--- config.mk ---
export PLATFORM = ihp-sg13g2
export DESIGN_NAME = decoder_5to32_flat
export DESIGN_NICKNAME = d
export VERILOG_FILES = /design/src/rtl/decoder_pkg.sv /design/src/rtl/decoder_5to32_if.sv /design/src/rtl/decoder_3to8.sv /design/src/rtl/decoder_5to32.sv /design/src/flat_wrapper.sv
export SDC_FILE = /design/constraint.sdc
export NUM_CORES = 1
export LEC_CHECK = 0
export ABC_AREA = 1
export BUFFER_PORTS_ARGS = -buffer_cell sg13g2_buf_2
export CORE_MARGIN = 20
export CORE_UTILIZATION = 37
export DETAILED_ROUTE_END_ITERATION = 8
export SLEW_MARGIN = 20
export SYNTH_ARGS = -nofsm -noshare
export SYNTH_HDL_FRONTEND = slang
export SYNTH_SLANG_ARGS = --single-unit
export TNS_END_PERCENT = 100
--- constraint.sdc ---
create_clock -name CLK -period 0.8 [get_ports CLK]
set_clock_uncertainty 0.1 [all_clocks]
set_input_delay 0.12 -clock CLK [delete_from_list [all_inputs] [get_ports CLK]]
set_output_delay 0.12 -clock CLK [all_outputs]
set_load 0.01 [all_outputs]
--- src/rtl/decoder_pkg.sv ---
// Shared widths and constants for the 5-to-32 decoder slice.
// Optional macro DECODER_COMB_OUT_EN is consumed by decoder_5to32_if and decoder_5to32.
package decoder_pkg;

   localparam int unsigned DEC_IN_W   = 5;
   localparam int unsigned DEC_OUT_W  = 32;
   localparam int unsigned DEC_BANK_W = 8;

   localparam logic [DEC_OUT_W-1:0] DEC_NONE = 32'h0;

   // Bank select for the upper two index bits.
   function automatic logic [3:0] predecode_2to4(input logic [1:0] sel);
      logic [3:0] onehot;
      onehot = 4'b0001 << sel;
      return onehot;
   endfunction

endpackage

--- src/rtl/decoder_5to32_if.sv ---
// Select/enable request and registered one-hot response of decoder_5to32.
// Macro DECODER_COMB_OUT_EN adds the unregistered decode D_COMB.
interface decoder_5to32_if
   import decoder_pkg::*;
();

   logic                 EN;
   logic [DEC_IN_W-1:0]  I;
   logic [DEC_OUT_W-1:0] D;
   logic                 VALID;
`ifdef DECODER_COMB_OUT_EN
   logic [DEC_OUT_W-1:0] D_COMB;
`endif

`ifdef DECODER_COMB_OUT_EN
   modport master (output EN, output I, input D, input VALID, input D_COMB);
   modport slave  (input EN, input I, output D, output VALID, output D_COMB);
`else
   modport master (output EN, output I, input D, input VALID);
   modport slave  (input EN, input I, output D, output VALID);
`endif

endinterface

--- src/rtl/decoder_3to8.sv ---
// Combinational 3-to-8 one-hot decoder with enable; all lines low when G=0.
module decoder_3to8
   import decoder_pkg::*;
(
   input  logic [2:0]            I,
   input  logic                  G,
   output logic [DEC_BANK_W-1:0] D
);

   always_comb begin
      D = '0;
      if (G) begin
         D = 8'b0000_0001 << I;
      end
   end

endmodule

--- src/rtl/decoder_5to32.sv ---
// Registered 5-to-32 one-hot decoder: 2-to-4 bank predecode feeding four gated 3-to8 decoders.
// Macro DECODER_COMB_OUT_EN exposes the unregistered decode on D_COMB.
module decoder_5to32
   import decoder_pkg::*;
#(
   parameter int unsigned IN_WIDTH = 5
) (
   input  logic             CLK,
   input  logic             RST,
   decoder_5to32_if.slave   bus
);

   localparam int unsigned OUT_WIDTH = 1 << IN_WIDTH;

   if (IN_WIDTH != DEC_IN_W) begin : g_width_check
      $error("decoder_5to32 supports IN_WIDTH=5 only");
   end

   logic [3:0]           bank_sel;
   logic [OUT_WIDTH-1:0] dec_comb;
   logic [OUT_WIDTH-1:0] d_q;
   logic                 valid_q;

   // EN is folded into the bank select so every sub-decoder is gated by it.
   always_comb begin
      bank_sel = 4'b0000;
      if (bus.EN) begin
         bank_sel = predecode_2to4(bus.I[4:3]);
      end
   end

   for (genvar b = 0; b < 4; b++) begin : g_bank
      decoder_3to8 u_dec (
         .I (bus.I[2:0]),
         .G (bank_sel[b]),
         .D (dec_comb[b*DEC_BANK_W +: DEC_BANK_W])
      );
   end

   always_ff @(posedge CLK) begin
      if (!RST) begin
         d_q     <= DEC_NONE;
         valid_q <= 1'b0;
      end else begin
         d_q     <= dec_comb;
         valid_q <= bus.EN;
      end
   end

   assign bus.D     = d_q;
   assign bus.VALID = valid_q;

`ifdef DECODER_COMB_OUT_EN
   assign bus.D_COMB = dec_comb;
`endif

endmodule

--- src/flat_wrapper.sv ---
// flat-port wrapper written by rule: the top's interface ports become plain ports
module decoder_5to32_flat import decoder_pkg::*;
#(
   parameter int unsigned IN_WIDTH = 5
)
  (CLK, RST, bus_EN, bus_I, bus_D, bus_VALID);
  decoder_5to32_if bus_i ();
  input  logic CLK;
  input  logic RST;
  input wire logic [$bits(bus_i.EN)-1:0] bus_EN;
  input wire logic [$bits(bus_i.I)-1:0] bus_I;
  output wire logic [$bits(bus_i.D)-1:0] bus_D;
  output wire logic [$bits(bus_i.VALID)-1:0] bus_VALID;
  assign bus_i.EN = bus_EN;
  assign bus_i.I = bus_I;
  assign bus_D = bus_i.D;
  assign bus_VALID = bus_i.VALID;
  decoder_5to32 #(.IN_WIDTH(IN_WIDTH)) u_core (.CLK(CLK), .RST(RST), .bus(bus_i));
endmodule
==> flow_summary.html <==
<table>
<tr><th>Metric</th><th>Value</th></tr>
<tr><th colspan="2">Timing</th></tr>
<tr><td>Transition time at the pin with the least slew margin</td><td>237 ps</td></tr>
<tr><td>Final critical-path share of the clock period</td><td>87.6%</td></tr>
<tr><td>TNS Setup</td><td>0 ps</td></tr>
<tr><td>Pins over their slew limit</td><td>0</td></tr>
<tr><td>Worst slack on hold paths</td><td>42.6 ps</td></tr>
<tr><td>Upper clock frequency limit</td><td>between 1000 and 1500 MHz</td></tr>
<tr><td>Max_slew headroom</td><td>90.5%</td></tr>
<tr><td>RSZ-0062 raised after global routing</td><td>false</td></tr>
<tr><td>Post-route setup slack</td><td>99.6 ps</td></tr>
<tr><td>Final count of hold timing violations</td><td>0</td></tr>
<tr><td>Pins over their fanout limit</td><td>0</td></tr>
<tr><td>Final-report setup violation count</td><td>0</td></tr>
<tr><td>Crit path time final</td><td>700 ps</td></tr>
<tr><th colspan="2">Layout</th></tr>
<tr><td>Area growth from synthesis to layout</td><td>37.2%</td></tr>
<tr><td>Share of cells above drive strength 1</td><td>31.7%</td></tr>
<tr><td>Total non-filler cell area in the finished layout</td><td>a little under 3000 um^2</td></tr>
<tr><td>Final non-filler cell total</td><td>180</td></tr>
<tr><td>Count of antenna diodes in the layout</td><td>0</td></tr>
<tr><td>Net count of the finished layout</td><td>183</td></tr>
<tr><th colspan="2">Worst setup path</th></tr>
<tr><td>Critical path start-end classification</td><td>reg2out</td></tr>
<tr><td>Slowest-stage cell, CP</td><td>sg13g2_dfrbpq_1</td></tr>
<tr><td>Kind of start point of the critical path</td><td>register</td></tr>
<tr><td>CP max stage delay</td><td>180 ps</td></tr>
<tr><td>Worst-path cell chain</td><td>buf_2</td></tr>
<tr><td>Arrival time at the worst endpoint</td><td>roughly 480 ps</td></tr>
<tr><td>Critical path fanouts, max</td><td>1</td></tr>
<tr><td>Worst path bufs/invs</td><td>1</td></tr>
<tr><td>Number of cells on the critical path</td><td>1</td></tr>
<tr><td>Kind of end point of the critical path</td><td>primary output</td></tr>
<tr><td>CP Data Required Time</td><td>roughly 580 ps</td></tr>
<tr><td>Critical path startpoint</td><td>u_core.bus.D[24]</td></tr>
<tr><td>Cell family with most CP delay</td><td>flip-flops</td></tr>
<tr><th colspan="2">Pwr</th></tr>
<tr><td>Portion of total power attributed to combinational logic</td><td>3.5%</td></tr>
<tr><td>Internal power summed over all cells</td><td>2.73 mW</td></tr>
<tr><td>Reported leakage power</td><td>about 170 nW</td></tr>
<tr><td>Sequential cell fraction of total power</td><td>a little over 70%</td></tr>
<tr><td>Largest voltage drop on the vdd net</td><td>6.51 mV</td></tr>
<tr><td>Sw Pwr</td><td>443 uW</td></tr>
<tr><td>Switching share of total power</td><td>14.0%</td></tr>
<tr><td>Part of the power in the clock network</td><td>roughly a quarter</td></tr>
<tr><td>Power Dens Cells</td><td>about 1100 nW/um^2</td></tr>
<tr><th colspan="2">Synthesis</th></tr>
<tr><td>Cell area after technology mapping</td><td>~2100 um^2</td></tr>
<tr><td>Netlist cell types</td><td>10</td></tr>
<tr><td>Fraction of synthesized cell area taken by the top area cell type</td><td>about three quarters</td></tr>
<tr><td>Primary flip-flop cell chosen by synthesis mapping</td><td>sg13g2_dfrbpq_1</td></tr>
<tr><td>Flop and latch count out of synthesis</td><td>33</td></tr>
<tr><td>Top post-synthesis cells by count</td><td>sg13g2_dfrbpq_1, sg13g2_nor2b_1, sg13g2_inv_1, sg13g2_nor2_1, sg13g2_nand2_2</td></tr>
<tr><td>Largest cells by area after synthesis</td><td>sg13g2_dfrbpq_1, sg13g2_nor2b_1, sg13g2_nand2_2</td></tr>
<tr><td>Mapped Avg Cell Area</td><td>approximately 24 um^2</td></tr>
<tr><td>Most frequent cell after synthesis</td><td>sg13g2_dfrbpq_1</td></tr>
<tr><td>Cell type with the highest aggregate area in the netlist</td><td>sg13g2_dfrbpq_1</td></tr>
<tr><td>Register area share after synthesis</td><td>about three quarters</td></tr>
<tr><td>Yosys warns</td><td>1</td></tr>
<tr><td>Cell count after synthesis</td><td>90</td></tr>
<tr><th colspan="2">Hold path</th></tr>
<tr><td>Hold WC Path Type</td><td>in2reg</td></tr>
<tr><td>Depth of the worst hold-timing path</td><td>3</td></tr>
<tr><td>Worst min-delay path startpoint</td><td>bus_I[4]</td></tr>
<tr><th colspan="2">Status</th></tr>
<tr><td>Result of the run</td><td>finished clean</td></tr>
<tr><th colspan="2">Floorplan</th></tr>
<tr><td>Std cell rows</td><td>19</td></tr>
<tr><td>Number of primary I/O pins</td><td>just over 40</td></tr>
<tr><td>Die extent in x</td><td>116 um</td></tr>
<tr><td>Number of tap cells inserted</td><td>0</td></tr>
<tr><td>Core area</td><td>~5400 um^2</td></tr>
<tr><td>Effective utilization at floorplan</td><td>between 30% and 40%</td></tr>
<tr><td>Die height</td><td>116 um</td></tr>
<tr><td>Die area</td><td>around 13000 um^2</td></tr>
<tr><th colspan="2">Place</th></tr>
<tr><td>DP Wirelength</td><td>2.97 mm</td></tr>
<tr><td>Final weighted congestion of routability-driven global placement</td><td>between 0.5 and 0.6</td></tr>
<tr><td>Placed Instances</td><td>163</td></tr>
<tr><td># port buffers</td><td>40</td></tr>
<tr><td>Setup slack at placement</td><td>-19.9 ps</td></tr>
<tr><td>Total cell area at the placement stage</td><td>2720 um^2</td></tr>
<tr><th colspan="2">GRT</th></tr>
<tr><td>Maximum number of pins on one net before global-route repair</td><td>9</td></tr>
<tr><td>Initial antenna violation count</td><td>0</td></tr>
<tr><td>Vias in the first global route</td><td>~810</td></tr>
<tr><td>First-pass GRT wire length</td><td>5.75 mm</td></tr>
<tr><td>GRT Resource Usage Total</td><td>4.27%</td></tr>
<tr><td>Total gr overflow</td><td>0</td></tr>
<tr><th colspan="2">CTS</th></tr>
<tr><td>Post-CTS setup buffer count</td><td>0</td></tr>
<tr><td>Number of H-tree branching levels</td><td>3</td></tr>
<tr><td>Clock root cell</td><td>sg13g2_buf_4</td></tr>
<tr><td>Clock transition time at the flip-flop clock pins of the worst setup and hold paths</td><td>40 ps</td></tr>
<tr><td>CTS tree</td><td>built</td></tr>
<tr><td>TritonCTS Sinks</td><td>33</td></tr>
<tr><td>Buffers from clock root to sink, at most</td><td>2</td></tr>
<tr><td>Post-CTS sizing</td><td>0</td></tr>
<tr><td>CTS Buf Count</td><td>9</td></tr>
<tr><th colspan="2">Routing</th></tr>
<tr><td>Drt first pass iters</td><td>4</td></tr>
<tr><td>Residual antenna-violating net count after detailed routing</td><td>0</td></tr>
<tr><td>Via/cell ratio</td><td>4.18</td></tr>
<tr><td>Vias after detailed routing</td><td>752</td></tr>
<tr><td>Drt total wl</td><td>approximately 3.8 mm</td></tr>
<tr><td>Routed wire per std cell</td><td>20.9 um</td></tr>
<tr><td>Drc violations</td><td>0</td></tr>
<tr><td>Iter 0 DRT Violations</td><td>26</td></tr>
<tr><th colspan="2">Job</th></tr>
<tr><td>Reported max-cap violation count</td><td>0</td></tr>
</table>
## per-layer routing
layer / global-route usage [%] / routed length [um] / up-vias
Metal1: - / - / 444
Metal2: 10.8 / 2180 / 308
Metal3: 6.80 / 1570 / 0
Metal4: 0 / 0 / 0
Metal5: 0 / 0 / -
## kinds of logic (layout without fill, tap and decap cells)
group,Yosys count,count (layout),synth area share (%)
DFF,33,33,76.3
buffers and inverters,6,64,1.54
and+or+nand+nor,50,50,21.8
other,1,33,0.343
## layout make-up
class	instances	area [um^2]
clock buffers	9	131
flip-flops and latches	33	1620
inverters	6	32.7
clock inverters	7	38.1
tie cells	33	240
multi-input cells	50	461
fillers	309	2510
repair buffers	42	386
## power by group through the flow
| stage | Clock [mW] | Sequential [mW] | Combinational (mW) |
|---|---|---|---|
| after floorplan | 0 | 2.27 | 0.0662 |
| after global placement | 0 | 2.27 | 0.104 |
| after detailed placement | 0 | 2.27 | 0.107 |
| after CTS | 0.851 | 2.24 | 0.110 |
| after global routing | 0.920 | 2.24 | 0.125 |
| final | 0.819 | 2.24 | 0.111 |
## state kept, by name (all words and copies together), names as in the netlist
name / flops
u_core.bus.D: 32
u_core.bus.VALID: 1
## repair_timing
item                                    CTS  global route
hold buffers                              1             0
endpoints found under the setup margin    0             0
hold endpoints to repair                  1             0
## through the flow
step / util [%] / power (mW)
after floorplan: - / 2.34
after global placement: 50.3 / 2.37
after detailed placement: 50.3 / 2.38
after CTS: 53.7 / 3.20
after global routing: 53.7 / 3.29
final: 53.7 / 3.17
## path summary, 6_finish.rpt
path	slack, ps	endpoint
max	100	bus_D[24]
min	40	u_core.bus.D[25]
## placed cells by master, fill, tap and decap left out, drive strengths merged
cell type	n
nor2b	34
tiehi	33
buf	50
nor2	6
nor3	2
dfrbpq	33
nand2	8
inv	13
dlygate4sd3	1
(Power assumes the default switching activity.)
